<file path="src/rtl/hazard_controller.sv">
// Pipeline hazard unit: stall/flush control, EX/MEM/WB dest tracking, operand forwarding.
// Define HAZARD_FORWARD_EN for forwarding with load-use stalls; default stalls on any hazard.
module hazard_controller #(
    parameter logic [15:0] CNT_INIT = 16'h0000
) (
    input  logic        clk,
    input  logic        reset,
    input  logic [3:0]  id_rn,
    input  logic [3:0]  id_rm,
    input  logic [3:0]  id_rd,
    input  logic        id_use_rn,
    input  logic        id_use_rm,
    input  logic        id_use_rd,
    input  logic [3:0]  id_dest,
    input  logic        id_rf_e,
    input  logic        id_load,
    input  logic        ex_branch_taken,
    output logic        enable_pc,
    output logic        enable_ifid,
    output logic        flush_ifid,
    output logic        S,
    output logic [1:0]  fwd_a,
    output logic [1:0]  fwd_b,
    output logic [1:0]  fwd_c,
    output logic [1:0]  state,
    output logic [15:0] stall_cnt,
    output logic [15:0] flush_cnt
);

    typedef enum logic [1:0] {
        RUN   = 2'b00,
        STALL = 2'b01,
        FLUSH = 2'b10
    } state_t;

    state_t     state_q;
    state_t     state_d;
    logic [3:0] ex_dest;
    logic [3:0] mem_dest;
    logic [3:0] wb_dest;
    logic       ex_we;
    logic       mem_we;
    logic       wb_we;
    logic       ex_ld;
    logic       mem_ld;
    logic       wb_ld;
    logic [2:0] m_ex;
    logic [2:0] m_mem;
    logic [2:0] m_wb;
    logic       stall;
    logic       branch;
    logic [1:0] fwd_a_raw;
    logic [1:0] fwd_b_raw;
    logic [1:0] fwd_c_raw;
    logic       unused_ld;

    // R15 is the PC, never a tracked register destination
    function automatic logic hit(
        input logic       en,
        input logic [3:0] src,
        input logic       we,
        input logic [3:0] dest
    );
        return en && we && (src == dest) && (src != 4'hF);
    endfunction

    always_comb begin
        m_ex  = {hit(id_use_rd, id_rd, ex_we, ex_dest),
                 hit(id_use_rm, id_rm, ex_we, ex_dest),
                 hit(id_use_rn, id_rn, ex_we, ex_dest)};
        m_mem = {hit(id_use_rd, id_rd, mem_we, mem_dest),
                 hit(id_use_rm, id_rm, mem_we, mem_dest),
                 hit(id_use_rn, id_rn, mem_we, mem_dest)};
        m_wb  = {hit(id_use_rd, id_rd, wb_we, wb_dest),
                 hit(id_use_rm, id_rm, wb_we, wb_dest),
                 hit(id_use_rn, id_rn, wb_we, wb_dest)};
    end

`ifdef HAZARD_FORWARD_EN
    function automatic logic [1:0] pick(
        input logic e,
        input logic m,
        input logic w
    );
        if (e)      return 2'b01;
        else if (m) return 2'b10;
        else if (w) return 2'b11;
        else        return 2'b00;
    endfunction

    assign stall     = ex_ld && (|m_ex);
    assign fwd_a_raw = pick(m_ex[0], m_mem[0], m_wb[0]);
    assign fwd_b_raw = pick(m_ex[1], m_mem[1], m_wb[1]);
    assign fwd_c_raw = pick(m_ex[2], m_mem[2], m_wb[2]);
`else
    assign stall     = |{m_ex, m_mem, m_wb};
    assign fwd_a_raw = 2'b00;
    assign fwd_b_raw = 2'b00;
    assign fwd_c_raw = 2'b00;
`endif

    assign branch    = ex_branch_taken;
    assign unused_ld = ex_ld ^ mem_ld ^ wb_ld;
    assign fwd_a     = reset ? fwd_a_raw : 2'b00;
    assign fwd_b     = reset ? fwd_b_raw : 2'b00;
    assign fwd_c     = reset ? fwd_c_raw : 2'b00;
    assign state     = state_q;

    always_ff @(posedge clk) begin
        if (!reset) begin
            ex_dest  <= 4'd0;
            ex_we    <= 1'b0;
            ex_ld    <= 1'b0;
            mem_dest <= 4'd0;
            mem_we   <= 1'b0;
            mem_ld   <= 1'b0;
            wb_dest  <= 4'd0;
            wb_we    <= 1'b0;
            wb_ld    <= 1'b0;
        end else begin
            mem_dest <= ex_dest;
            mem_we   <= ex_we;
            mem_ld   <= ex_ld;
            wb_dest  <= mem_dest;
            wb_we    <= mem_we;
            wb_ld    <= mem_ld;
            ex_dest  <= id_dest;
            ex_we    <= id_rf_e && !S;
            ex_ld    <= id_load && !S;
        end
    end

    always_ff @(posedge clk) begin
        if (!reset) begin
            stall_cnt <= CNT_INIT;
            flush_cnt <= CNT_INIT;
        end else begin
            if (stall && !branch && stall_cnt != 16'hFFFF)
                stall_cnt <= stall_cnt + 16'd1;
            if (branch && flush_cnt != 16'hFFFF)
                flush_cnt <= flush_cnt + 16'd1;
        end
    end

    always_ff @(posedge clk) begin
        if (!reset) state_q <= RUN;
        else        state_q <= state_d;
    end

    always_comb begin
        state_d = RUN;
        unique case (1'b1)
            branch:           state_d = FLUSH;
            stall && !branch: state_d = STALL;
            default:          state_d = RUN;
        endcase
    end

    always_comb begin
        enable_pc   = 1'b1;
        enable_ifid = 1'b1;
        flush_ifid  = 1'b0;
        S           = 1'b0;
        unique case (1'b1)
            !reset: S = 1'b1;
            reset && branch: begin
                flush_ifid = 1'b1;
                S          = 1'b1;
            end
            reset && !branch && stall: begin
                enable_pc   = 1'b0;
                enable_ifid = 1'b0;
                S           = 1'b1;
            end
            default: ;
        endcase
    end

endmodule

</file>
<file path="config.mk">
export PLATFORM = asap7
export DESIGN_NAME = hazard_controller
export DESIGN_NICKNAME = d
export VERILOG_FILES = /design/src/rtl/hazard_controller.sv
export SDC_FILE = /design/constraint.sdc
export NUM_CORES = 1
export LEC_CHECK = 0
export BUFFER_PORTS_ARGS = -buffer_cell BUFx2_ASAP7_75t_R
export CAP_MARGIN = 5
export CORE_UTILIZATION = 50
export CORNER = WC
export CTS_CLUSTER_SIZE = 30
export DETAILED_ROUTE_END_ITERATION = 7
export PLACE_DENSITY = 0.75
export SYNTH_ARGS = -nofsm -noshare
export SYNTH_HDL_FRONTEND = slang
export SYNTH_SLANG_ARGS = --single-unit
</file>
<file path="constraint.sdc">
# times in ps, capacitances in fF
create_clock -name clk -period 660 [get_ports clk]
set_input_delay 33 -clock clk [delete_from_list [all_inputs] [get_ports clk]]
set_output_delay 33 -clock clk [all_outputs]
set_load 2 [all_outputs]
</file>
<file path="asap7_excerpts/config.mk">
# Some lines of asap7/config.mk
# The design's config.mk overrides what is set with ?=.
export DONT_USE_CELLS          = *x1p*_ASAP7* *xp*_ASAP7*
export DONT_USE_CELLS          += SDF* ICG*
export IO_PLACER_H             ?= M4
export IO_PLACER_V             ?= M5
export MIN_ROUTING_LAYER       ?= M2
export MIN_CLK_ROUTING_LAYER   ?= M4
export MAX_ROUTING_LAYER       ?= M7
</file>
<file path="asap7_excerpts/tech.lef">
# Some lines of asap7/lef/asap7_tech_1x_201209.lef
LAYER M2
  TYPE ROUTING ;
  DIRECTION HORIZONTAL ;
  WIDTH 0.018 ;
  PITCH 0.045 0.036 ;
END M2
LAYER M3
  TYPE ROUTING ;
  DIRECTION VERTICAL ;
  PITCH 0.036 ;
  WIDTH 0.018 ;
END M3
LAYER M4
  TYPE ROUTING ;
  DIRECTION HORIZONTAL ;
  PITCH 0.048 ;
  WIDTH 0.024 ;
END M4
LAYER M5
  TYPE ROUTING ;
  DIRECTION VERTICAL ;
  PITCH 0.048 ;
  WIDTH 0.024 ;
END M5
LAYER M6
  TYPE ROUTING ;
  DIRECTION HORIZONTAL ;
  PITCH 0.064 ;
  WIDTH 0.032 ;
END M6
LAYER M7
  TYPE ROUTING ;
  DIRECTION VERTICAL ;
  PITCH 0.064 ;
  WIDTH 0.032 ;
  TYPE ROUTING ;
  DIRECTION VERTICAL ;
END M7
# Some lines of asap7/lef/asap7sc7p5t_28_R_1x_220121a.lef
SITE asap7sc7p5t
  CLASS CORE ;
  SIZE 0.054 BY 0.270 ;
END asap7sc7p5t
</file>
<file path="asap7_excerpts/setRC.tcl">
# Some lines of asap7/setRC.tcl
# kohm/um and fF/um, for estimates until the routed wires are extracted.
set_layer_rc -layer M2 -resistance 4.62311E-02 -capacitance 1.84542E-01
set_layer_rc -layer M3 -resistance 3.63251E-02 -capacitance 1.53955E-01
set_layer_rc -layer M4 -resistance 2.03083E-02 -capacitance 1.89434E-01
set_layer_rc -layer M5 -resistance 1.93005E-02 -capacitance 1.71593E-01
set_layer_rc -layer M6 -resistance 1.18619E-02 -capacitance 1.76146E-01
set_layer_rc -layer M7 -resistance 1.25311E-02 -capacitance 1.47030E-01
set_wire_rc -signal -resistance 3.23151E-02 -capacitance 1.73323E-01
set_wire_rc -clock -resistance 5.13971E-02 -capacitance 1.44549E-01
</file>
<file path="asap7_excerpts/cells.lib">
/* Parts of the Liberty data used for synthesis and timing (excerpt, values as in the source).
   Cells: for some kinds of gate, the type with the most instances after synthesis (run 1). It also
   covers part of the worst setup path after synthesis (run 1). Delay tables are given for some arcs
   of that path. Of an arc's conditions, only those that set its delay on the path are kept. All
   files have the units and conditions of the first. Other cells, attributes and tables are omitted.
   */
/* asap7/lib/NLDM/asap7sc7p5t_INVBUF_RVT_SS_nldm_220122.lib.gz */
library (asap7sc7p5t_INVBUF_RVT_SS_nldm_211120) {
  delay_model : table_lookup;
  capacitive_load_unit (1,ff);
  leakage_power_unit : "1pW";
  time_unit : "1ps";
  voltage_unit : "1V";
  nom_temperature : 100;
  nom_voltage : 0.63;
  operating_conditions (PVT_0P63V_100C) {
    process : 1;
    temperature : 100;
    voltage : 0.63;
  }
  lu_table_template (delay_template_7x7_x1) {
    variable_1 : input_net_transition;
    variable_2 : total_output_net_capacitance;
  }
  cell (BUFx6f_ASAP7_75t_R) {
    area : 0.1458;
    pin (Y) {
      direction : output;
      function : "A";
      timing () {
        related_pin : "A";
        timing_sense : positive_unate;
        timing_type : combinational;
        cell_fall (delay_template_7x7_x1) {
          index_1 ("5, 10, 20, 40, 80, 160, 320");
          index_2 ("2.88, 5.76, 11.52, 23.04, 46.08, 92.16, 184.32");
          values ( \
            "23.4347, 26.8166, 32.4494, 42.4492, 61.4884, 99.0754, 174.014", \
            "25.3251, 28.6431, 34.2268, 44.2316, 63.2571, 100.827, 175.808", \
            "28.8082, 32.1925, 37.8381, 47.8333, 66.8814, 104.484, 179.415", \
            "35.6888, 39.0962, 44.7122, 54.6717, 73.7153, 111.175, 186.126", \
            "45.8207, 49.4843, 55.4354, 65.6246, 84.6795, 122.125, 197.015", \
            "59.1864, 63.2342, 69.599, 80.1976, 99.4632, 136.81, 211.456", \
            "76.2117, 80.7925, 87.8708, 99.0524, 118.571, 156.154, 230.7" \
          );
        }
      }
    }
    pin (A) {
      direction : input;
      capacitance : 1.11924;
    }
  }
  cell (INVx1_ASAP7_75t_R) {
    area : 0.04374;
    leakage_power () {
      value : 707.158;
    }
    pin (Y) {
      direction : output;
      function : "!A";
    }
    pin (A) {
      direction : input;
      capacitance : 0.578766;
    }
  }
}
/* asap7/lib/NLDM/asap7sc7p5t_OA_RVT_SS_nldm_211120.lib.gz */
library (asap7sc7p5t_OA_RVT_SS_nldm_211120) {
  lu_table_template (delay_template_7x7_x1) {
    variable_1 : input_net_transition;
    variable_2 : total_output_net_capacitance;
  }
  cell (OA211x2_ASAP7_75t_R) {
    area : 0.11664;
    pin (Y) {
      direction : output;
      function : "(A1 * B * C) + (A2 * B * C)";
      timing () {
        related_pin : "B";
        timing_sense : positive_unate;
        timing_type : combinational;
        when : "(A1 * A2 * C)";
        cell_fall (delay_template_7x7_x1) {
          index_1 ("5, 10, 20, 40, 80, 160, 320");
          index_2 ("1.44, 2.88, 5.76, 11.52, 23.04, 46.08, 92.16");
          values ( \
            "52.6754, 58.8834, 68.6641, 84.8274, 114.046, 170.411, 282.341", \
            "54.3689, 60.5942, 70.3764, 86.6268, 115.854, 172.225, 284.156", \
            "57.5715, 63.7942, 73.5612, 89.8033, 119.07, 175.448, 287.356", \
            "64.5959, 70.8144, 80.6286, 96.8584, 126.142, 182.533, 294.458", \
            "79.7972, 85.8514, 95.6142, 111.83, 141.093, 197.478, 309.389", \
            "105.545, 112.206, 122.343, 138.857, 168.102, 224.511, 336.308", \
            "141.372, 148.87, 160.256, 177.742, 207.79, 264.297, 376.009" \
          );
        }
      }
    }
    pin (A1) {
      direction : input;
      capacitance : 0.452518;
    }
    pin (A2) {
      direction : input;
      capacitance : 0.481403;
    }
    pin (B) {
      direction : input;
      capacitance : 0.364942;
    }
    pin (C) {
      direction : input;
      capacitance : 0.375156;
    }
  }
}
/* asap7/lib/NLDM/asap7sc7p5t_SEQ_RVT_SS_nldm_220123.lib */
library (asap7sc7p5t_SEQ_RVT_SS_nldm_220123) {
  cell (DFFHQNx1_ASAP7_75t_R) {
    area : 0.2916;
    leakage_power () {
      value : 3148.24;
    }
    pin (QN) {
      direction : output;
      function : "IQN";
    }
    pin (CLK) {
      direction : input;
      capacitance : 0.446638;
    }
    pin (D) {
      direction : input;
      capacitance : 0.524726;
    }
    ff (IQN,IQNN) {
      clocked_on : "CLK";
      next_state : "!D";
    }
  }
}
/* asap7/lib/NLDM/asap7sc7p5t_SIMPLE_RVT_SS_nldm_211120.lib.gz */
library (asap7sc7p5t_SIMPLE_RVT_SS_nldm_211120) {
  lu_table_template (delay_template_7x7_x1) {
    variable_1 : input_net_transition;
    variable_2 : total_output_net_capacitance;
  }
  cell (AND3x1_ASAP7_75t_R) {
    area : 0.08748;
    leakage_power () {
      value : 1507.8;
    }
    pin (Y) {
      direction : output;
      function : "(A * B * C)";
    }
    pin (A) {
      direction : input;
      capacitance : 0.548668;
    }
    pin (B) {
      direction : input;
      capacitance : 0.511133;
    }
    pin (C) {
      direction : input;
      capacitance : 0.510343;
    }
  }
  cell (OR4x2_ASAP7_75t_R) {
    area : 0.11664;
    pin (Y) {
      direction : output;
      function : "(A) + (B) + (C) + (D)";
      timing () {
        related_pin : "D";
        timing_sense : positive_unate;
        timing_type : combinational;
        cell_fall (delay_template_7x7_x1) {
          index_1 ("5, 10, 20, 40, 80, 160, 320");
          index_2 ("1.44, 2.88, 5.76, 11.52, 23.04, 46.08, 92.16");
          values ( \
            "70.5259, 77.8506, 89.2676, 107.513, 138.646, 196.031, 308.098", \
            "71.624, 78.9648, 90.3774, 108.695, 139.78, 197.124, 309.219", \
            "73.4772, 80.8113, 92.2387, 110.545, 141.662, 198.991, 311.07", \
            "76.6052, 83.9316, 95.3649, 113.635, 144.793, 202.13, 314.197", \
            "82.3761, 89.707, 101.082, 119.359, 150.543, 207.926, 319.977", \
            "90.5438, 98.1968, 110.003, 128.735, 160.209, 217.711, 329.719", \
            "102.34, 110.359, 122.743, 142.37, 174.654, 232.854, 345.118" \
          );
        }
      }
    }
    pin (A) {
      direction : input;
      capacitance : 0.552405;
    }
    pin (B) {
      direction : input;
      capacitance : 0.507768;
    }
    pin (C) {
      direction : input;
      capacitance : 0.505396;
    }
    pin (D) {
      direction : input;
      capacitance : 0.523285;
    }
  }
  cell (XNOR2x2_ASAP7_75t_R) {
    area : 0.16038;
    leakage_power () {
      value : 3279.96;
    }
    pin (Y) {
      direction : output;
      function : "(A * B) + (!A * !B)";
    }
    pin (A) {
      direction : input;
      capacitance : 0.902191;
    }
    pin (B) {
      direction : input;
      capacitance : 0.858791;
    }
  }
}
</file>
Yosys cells after proc, flatten, opt, wreduce, memory -nomap -nowiden
Index checks and enable logic that the tools add are counted.
{ "classes": {"eq_ne": 14, "reduce_logical": 39, "n_addsub": 2, "muxes": 4} }
{ "op_table": {"columns": ["cell", "n"], "rows": [
  ["== test 4 bit", 9],
  ["logical AND 1 bit", 34],
  ["adder 16 x 1 -> 16 bit (second input constant)", 2],
  ["!= test 16 bit (second input constant)", 2],
  ["!= test 4 bit (second input constant)", 3],
  ["OR reduction 9 bit", 1],
  ["case mux 2 bit (2 select lines)", 1],
  ["zero test 1 bit", 3],
  ["2-to-1 mux 1 bit", 3],
  ["OR reduction 3 bit", 1]
]} }
{ "word_totals": {"ff_bits": 49, "inputBits": 24} }

Depth between registers and ports, before layout
Gate-level depths: netlist (run 1).
{ "depth": {"ltp_word": 9, "depth_mapped": 9, "depth_no_buf": 7} }

Worst setup path before layout (run 1)
No wires, ideal clock.
{ "synth_path": {"kind": "register to register", "startpoint": "register stall_cnt[0]", "endpoint": "register stall_cnt[14]", "stages_incl_launch_ff": 9, "period_less_slack_ps": 575.2, "setup_slack_ps": 84.8, "setup_time_ps": 7.9, "arrival_ps": 567.3, "required_time_ps": 652.1, "path_cell_list": "DFFHQNx1 OR5x2 OR4x2 OR2x2 OR4x1 OR2x2 OR5x1 OA211x2 BUFx6f"} }
{ "synth_via": {"elab_chain_cells": 2, "word_cells_on_any_way": 3} }
{ "synth_rtl": {"columns": ["item", "line_no", "rtl"], "rows": [
  ["start, declared", "26", "output logic [15:0] stall_cnt,"],
  ["start signal, assigned", "139", "stall_cnt <= stall_cnt + 16'd1;"],
  ["parallel branches: the longest is 2 deep, another holds adder 16 x 1 -> 16 bit", null, null]
]} }
Several ways; the timed one is not identified.
A chain may end at the register's enable or synchronous reset.

Worst setup path after layout (run 1)
{ "layout_path": {"startpoint": "register ex_dest[2]", "endpoint": "output port enable_ifid"} }
{ "layout_via": {"elab_chain_cells": 6, "word_cells_on_any_way": 12} }
{ "layout_rtl": {"columns": ["item", "line_no", "rtl"], "rows": [
  ["start, declared", "38", "logic [3:0] ex_dest;"],
  ["start signal, assigned", "127", "ex_dest <= id_dest;"],
  ["== test 4 bit", "64", "return en && we && (src == dest) && (src != 4'hF);"],
  ["logical AND 1 bit (2 in a row)", "64", null],
  ["OR reduction 9 bit *", "96", "assign stall = |{m_ex, m_mem, m_wb};"],
  ["logical AND 1 bit *", "170", "reset && !branch && stall: begin"],
  ["2-to-1 mux 1 bit *", "164", "unique case (1'b1)"],
  ["end, declared", "19", "output logic enable_ifid,"]
]} }
Every way passes the cells marked *; elsewhere a longest branch is shown, timed or not.

Cells and area after synthesis (run 1), for the excerpt's cell types
{ "synth_cell_usage": {"columns": ["lib_cell", "n", "area_um2"], "rows": [
  ["DFFHQNx1", 49, 14.288],
  ["INVx1", 46, 2.012],
  ["XNOR2x2", 29, 4.651],
  ["AND3x1", 24, 2.100],
  ["BUFx6f", 2, 0.292],
  ["OA211x2", 2, 0.233],
  ["OR4x2", 1, 0.117],
  ["other types (27)", 160, 15.469],
  ["all cells", 313, 39.162]
]} }

Slew, load and delay along the worst setup path after synthesis (run 1)
No wires, ideal clock.
{ "synth_launch": {"kind": "register to register", "launch_clk_at_ps": 0.0} }
{ "synth_path_arcs": {"columns": ["lib_cell", "arc", "edges", "input_transition_ps", "load_fF", "arc_delay_ps", "t_out_ps"], "rows": [
  ["DFFHQNx1", "CLK -> QN", "rise -> fall", 0.0, 2.90, 88.6, 88.6],
  ["OR5x2", "A -> Y", "fall -> fall", 55.1, 2.06, 88.2, 176.8],
  ["OR4x2", "D -> Y", "fall -> fall", 36.3, 3.15, 84.4, 261.2],
  ["OR2x2", "B -> Y", "fall -> fall", 37.5, 1.45, 44.3, 305.5],
  ["OR4x1", "C -> Y", "fall -> fall", 18.3, 1.50, 65.1, 370.6],
  ["OR2x2", "B -> Y", "fall -> fall", 30.8, 1.63, 42.8, 413.4],
  ["OR5x1", "E -> Y", "fall -> fall", 19.0, 0.36, 70.0, 483.4],
  ["OA211x2", "B -> Y", "fall -> fall", 22.1, 1.12, 56.9, 540.3],
  ["BUFx6f", "A -> Y", "fall -> fall", 22.9, 0.52, 27.0, 567.3]
]} }
{ "synth_capture": {"arrival_ps": 567.3, "required_time_ps": 652.1, "setup_slack_ps": 84.8} }

==> reports/summary.txt, run 1 <==
Starting Density - 51.5%
CTS tree - built
Synthesized netlist cell count - 313
Num Clock Sinks - 49
Global placer's final weighted congestion - 0.556
Core Region - 76.0 µm²
FF+latch count, synth - 49
DIE WIDTH - 10.9 µm
CTS Buf Count - 5
Non-filler instance count after layout - 445
Final ANT Viol Nets - 0
Die H - 10.9 µm
Power Dens Cells - 2680 nW/µm²
Worst-Margin Slew - 182 ps
Status - complete, no violations
Placed cells - 425
Ys Warns - 1
Largest net degree at the start of global routing - 25
Fin Setup TNS - 0 ps
Clock-pin slew on the worst setup and hold paths - 72 ps
Diode count - 0
Crit path launch type - flip-flop
First-pass GRT wire length - 1170 µm
Crit path required time - 627 ps
Min-delay worst type - in -> reg
Leak pwr - 559 nW
Total Routed Length - 701 µm
Crit. End Element - output pin
Library cells used by synthesis - 34
Max Cap Viol - 0
Post-detailed-route wirelength per cell - 1.58 µm
PortBufs - 60
Via/cell ratio - 6.36
Period Utilization, post-route - 95.0%
DR pass1 iterations - 2
Layout Skew - 10.0 ps
Clock Path Buffers - 2
Endpoints failing setup - 0
CP Max Fanout - 6
Initial DRC count - 72
Overflow after GRT - 0
Area Overhead vs Synth - 16.9%
Final hold slack - 15.4 ps
Residual DRC - 0
Maximum vdd drop - 997 µV
Root Driver - BUFx2
Fin. max-slew vios - 0
CP arrival - 594 ps
Post_cts resized - 0
Final Hold Fails - 0
Number of global-route vias before repair - 2,734
Via Count - 2,828
GRT Overall Usage - 7.34%
Rows - 32
Final Net Count - 404
Skew-Pair Late Insertion Delay - 87 ps
Detail Placement HPWL - 535 µm
CP Class - reg -> out
Ports - 68
# H-tree levels - 2
Part of the Yosys area used for sequential elements - 36.5%
Die ar. - 118 µm²
Syn Area/Cell - 0.125 µm²
Max Clock Freq - 1590 MHz
Post-Route Utilization - 60.2%
RSZ-0062 raised after global routing - false
Worst slew margin - 43.0%
Min Tclk post-route - 627 ps
Layout cell share with drive strength beyond 1 - 39.1%
Mapped Area - 39.2 µm²
==> sequential cells by signal, indices dropped and copies added, names as in the netlist <==
| register | flops |
|---|---|
| mem_we | 1 |
| state | 2 |
| wb_dest | 4 |
| stall_cnt | 16 |
| ex_dest | 4 |
| mem_dest | 4 |
| ex_we | 1 |
| flush_cnt | 16 |
| wb_we | 1 |
==> metrics by stage <==
step	instance area, µm²	setup slack (ps)	power (mW)
global route	45.8	14.9	0.126
finish	45.8	32.8	0.123
CTS	45.8	30.5	0.123
global placement	44.2	96.3	0.0899
floorplan	39.4	84.8	0.0862
detailed placement	44.2	95.2	0.0900
==> timing repair <==
item,4_1_cts,5_1_grt
hold buffers,12,0
setup endpoints to repair,0,0
hold endpoints to repair,15,0
setup buffers,0,0
==> report_power, final <==
group          switching (mW)  internal [mW]  total [mW]
Clock                  0.0222         0.0122      0.0345
Combinational         0.00682        0.00900      0.0162
Sequential            0.00186         0.0698      0.0718
==> kinds of logic after synthesis <==
| family | count (synthesis) | synth area share (%) |
|---|---|---|
| other cells | 1 | 0.112 |
| buf+inv | 65 | 9.16 |
| xor+xnor | 30 | 12.3 |
| flops | 49 | 36.5 |
| compound gates | 29 | 8.12 |
| simple gates | 139 | 33.8 |
==> cell usage in the layout (no fill, tap or decap), drive strengths merged <==
| cell | n |
|---|---|
| XOR2 | 1 |
| OAI21 | 3 |
| AO33 | 1 |
| AND2 | 19 |
| NAND3 | 3 |
| DFFHQN | 49 |
| TIELO | 6 |
| NAND2 | 19 |
| OA222 | 1 |
| AND3 | 24 |
| NOR3 | 2 |
| BUF | 80 |
| AO21 | 15 |
| OA21 | 1 |
| OA211 | 2 |
| OR5 | 8 |
| OR3 | 12 |
| AOI22 | 1 |
| INV | 48 |
| AND4 | 3 |
| AND5 | 5 |
| OR4 | 18 |
| OAI22 | 1 |
| OR2 | 9 |
| AOI211 | 1 |
| XNOR2 | 29 |
| AO22 | 1 |
| AO32 | 1 |
| NOR2 | 17 |
| OA22 | 1 |
==> worst paths after layout <==
check | endpoint | from | cells after the start | slack (ps)
worst max register to register | stall_cnt[7] | ex_dest[2] | 8 | 76
worst max-delay path | enable_ifid | ex_dest[2] | 7 | 33
worst min-delay path | ex_dest[3] | id_dest[3] | 4 | 15
worst min register to register | flush_cnt[7] | flush_cnt[6] | 2 | 97
==> synth_stat cells <==
cell / n / share of area, %
DFFHQNx1: 49 / 36
INVx1: 46 / 5.1
XNOR2x2: 29 / 12
AND3x1: 24 / 5.4
AND2x2: 19 / 4.2
NAND2x1: 19 / 4.2
NOR2x1: 17 / 3.8
OR4x1: 17 / 4.4
BUFx2: 16 / 3.0
AO21x1: 15 / 3.4
OR3x1: 12 / 2.7
OR2x2: 9 / 2.0
OR5x1: 6 / 1.8
AND5x1: 5 / 1.5
AND4x1: 3 / 0.78
NAND3x1: 3 / 1.2
OAI21x1: 3 / 0.89
BUFx6f: 2 / 0.74
NOR3x1: 2 / 0.82
OA211x2: 2 / 0.60
OR5x2: 2 / 0.67
AO22x1: 1 / 0.34
AO32x1: 1 / 0.30
AO33x2: 1 / 0.37
AOI211x1: 1 / 0.45
AOI22x1: 1 / 0.37
BUFx5: 1 / 0.30
OA21x2: 1 / 0.26
OA222x2: 1 / 0.45
OA22x2: 1 / 0.37
OAI22x1: 1 / 0.37
OR4x2: 1 / 0.30
TIELOx1: 1 / 0.11
XOR2x2: 1 / 0.41
==> metal layers <==
layer / wire [µm] / vias to the layer above / track usage, %
M1: - / 1166 / -
M2: 290 / 1502 / 16.2
M3: 342 / 116 / 14.8
M4: 36 / 44 / 2.01
M5: 31 / 0 / 2.78
M6: 0 / 0 / 0
M7: 0 / - / 0
==> cell type report <==
| cell class | count | area [µm²] |
|---|---|---|
| tap | 64 | 1.87 |
| inverter | 46 | 2.01 |
| clock inverter | 2 | 0.146 |
| multi-input combinational | 198 | 21.2 |
| clock buffer | 6 | 0.569 |
| tie | 6 | 0.262 |
| timing repair buffer | 74 | 5.41 |
| sequential | 49 | 14.3 |
| fill | 462 | 30.3 |
==> critical path: stages (launching register included) <==
cell      delay (ps)
DFFHQNx1         130
XNOR2x2           71
OR4x1             60
OR4x1             58
AND5x1            44
AND2x2            45
OR3x1             57
BUFx2             41
(Power assumes the default switching activity.)
==> run 2, diff against run 1 <==
- CORE_MARGIN: not set -> 2
==> reports/summary.txt, run 2 (same netlist as run 1, synthesis figures left out) <==
Root Driver - BUFx2 (unchanged)
CP Class - reg -> out (unchanged)
Detail Placement HPWL - 593 µm (was 535 µm)
WHS Endpoint - ex_dest[3] (unchanged)
Worst Hold Launch - id_dest[3] (unchanged)
DR pass1 iterations - 3 (was 2)
Crit. End Element - output pin (unchanged)
Die H - 12.9 µm (was 10.9 µm)
Area Overhead vs Synth - 17.3% (was 16.9%)
Max Clock Freq - 1600 MHz (was 1590 MHz)
Via/cell ratio - 6.29 (was 6.36)
Commonest non-fill, non-tap cell in the layout - BUFx2 (unchanged)
Max Cap Viol - 0 (unchanged)
Post-detailed-route wirelength per cell - 1.72 µm (was 1.58 µm)
CTS Buf Count - 5 (unchanged)
Maximum vdd drop - 780 µV (was 997 µV)
Core Region - 75.6 µm² (was 76.0 µm²)
CP most frequent cell - OR4x1 (unchanged)
Total power - 0.122 mW (was 0.123 mW)
CP Max Fanout - 6 (unchanged)
Min Tclk post-route - 623 ps (was 627 ps)
Regs by FF count - flush_cnt (16), stall_cnt (16) (unchanged)
Num Clock Sinks - 49 (unchanged)
Number of global-route vias before repair - 2,643 (was 2,734)
RR Startpoint - ex_dest[2] (unchanged)
Worst slew margin - 43.0% (about the same)
Layout Skew - 11.1 ps (was 10.0 ps)
Final ANT Viol Nets - 0 (unchanged)
First-pass GRT wire length - 1240 µm (was 1170 µm)
Power Dens Cells - 2650 nW/µm² (was 2680 nW/µm²)
Period Utilization, post-route - 94.4% (was 95.0%)
Die ar. - 165 µm² (was 118 µm²)
Starting Density - 51.8% (was 51.5%)
Clk pwr share - 27.5% (was 28.1%)
Leak pwr - 562 nW (was 559 nW)
Int Pwr - 0.0903 mW (was 0.0911 mW)
Fin Setup TNS - 0 ps (unchanged)
DIE WIDTH - 12.9 µm (was 10.9 µm)
RSZ-0062 raised after global routing - false (unchanged)
Most frequent cells in the layout - 80 x BUFx2, 49 x DFFHQNx1, 46 x INVx1 (was 78 x BUFx2, 49 x DFFHQNx1, 46 x INVx1)
Global placer's final weighted congestion - 0.573 (was 0.556)
Crit path required time - 627 ps (about the same)
Post_cts resized - 0 (unchanged)
Overflow after GRT - 0 (unchanged)
FF-to-FF setup slack - 79 ps (was 76 ps)
Combinational share of power - 13.5% (was 13.3%)
R2R depth - 8 (unchanged)
Residual DRC - 0 (unchanged)
Initial DRC count - 69 (was 72)
Total Routed Length - 769 µm (was 701 µm)
Min-delay worst type - in -> reg (unchanged)
Rows - 32 (unchanged)
Status - complete, no violations (unchanged)
CP arrival - 590 ps (was 594 ps)
Via Count - 2,813 (was 2,828)
Worst path cell trace - XNOR2x2, OR4x1, OR4x1, AND5x1, AND2x2, OR3x1, BUFx2 (unchanged)
RR Endpoint - stall_cnt[10] (was stall_cnt[7])
CTS tree - built (unchanged)
Clock Path Buffers - 2 (unchanged)
# H-tree levels - 2 (unchanged)
Skew-Pair Late Insertion Delay - 85 ps (was 87 ps)
PortBufs - 60 (unchanged)
Slowest CP cell - DFFHQNx1 (unchanged)
Layout cell share with drive strength beyond 1 - 39.4% (was 39.1%)
Worst Hold Depth - 4 (unchanged)
Ports - 68 (unchanged)
GRT Overall Usage - 5.63% (was 7.34%)
Register share of total power - 59.0% (was 58.6%)
NetSw - 0.0309 mW (about the same)
Crit path launch type - flip-flop (unchanged)
Clock-pin slew on the worst setup and hold paths - 71 ps (was 72 ps)
Fin. max-slew vios - 0 (unchanged)
Diode count - 0 (unchanged)
Endpoints failing setup - 0 (unchanged)
Final Hold Fails - 0 (unchanged)
CP max stage delay - 131 ps (was 130 ps)
Sw Ratio - 25.4% (was 25.2%)
Worst-Margin Slew - 182 ps (about the same)
Largest net degree at the start of global routing - 35 (was 25)
Final Net Count - 406 (was 404)
## run 2: cell type report
| cell class | instances | area [µm²] |
|---|---|---|
| fillers | 403 | 29.6 |
| multi-input cells | 198 | 21.2 |
| flip-flops and latches | 49 | 14.3 |
| repair buffers | 76 | 5.55 |
| inverters | 46 | 2.01 |
| well taps | 64 | 1.87 |
| clock buffers | 7 | 0.598 |
| tie cells | 6 | 0.262 |
| clock inverters | 1 | 0.117 |
## run 2: how the worst max path moves through the flow
stage / from / endpoint / slack (ps) / cells after the start
final: ex_dest[2] / enable_pc / 37 / 7
after global routing: ex_dest[2] / enable_pc / 19 / 7
after CTS: ex_dest[2] / enable_pc / 34 / 7
after detailed placement: stall_cnt[0] / stall_cnt[14] / 96 / 7
after global placement: stall_cnt[0] / stall_cnt[14] / 96 / 7
after floorplan: stall_cnt[0] / stall_cnt[14] / 85 / 8
## run 2: worst max-delay path: cells and delay by family, from the launching register on
kind          cells  cell delay (ps)
xor+xnor          1               71
flops             1              131
simple gates      5              261
buf+inv           1               40
## run 2: power by group through the flow
stage,sequential (mW),combinational [mW],clock [mW]
floorplan,0.0742,0.0121,0
global placement,0.0747,0.0152,0
detailed placement,0.0747,0.0154,0
CTS,0.0719,0.0164,0.0342
global route,0.0720,0.0173,0.0357
finish,0.0718,0.0165,0.0335
## run 2: metrics by stage
stage	worst slack, ps	hold WS (ps)	instance area [µm²]	utilization, %	std cells
3_5_place_dp	96.1	65.2	44.2	58.5	425
6_report	36.7	16.3	45.9	60.8	447
4_1_cts	34.5	0.988	45.9	60.7	446
5_1_grt	19.3	9.78	45.9	60.8	447
2_1_floorplan	84.8	38.3	39.4	-	318
3_3_place_gp	96.2	65.1	44.2	58.5	425
## run 2: what timing repair did
action                                 4_1_cts  5_1_grt
setup buffers                                0        0
endpoints found under the hold margin        9        2
hold buffers                                13        1
## run 2: per-layer routing
metal,track usage (%),vias to the layer above,wire (µm)
M7,0,-,0
M1,-,1170,-
M3,10.6,127,351
M6,0,0,0
M4,2.38,42,68
M5,2.27,2,44
M2,12.3,1472,306
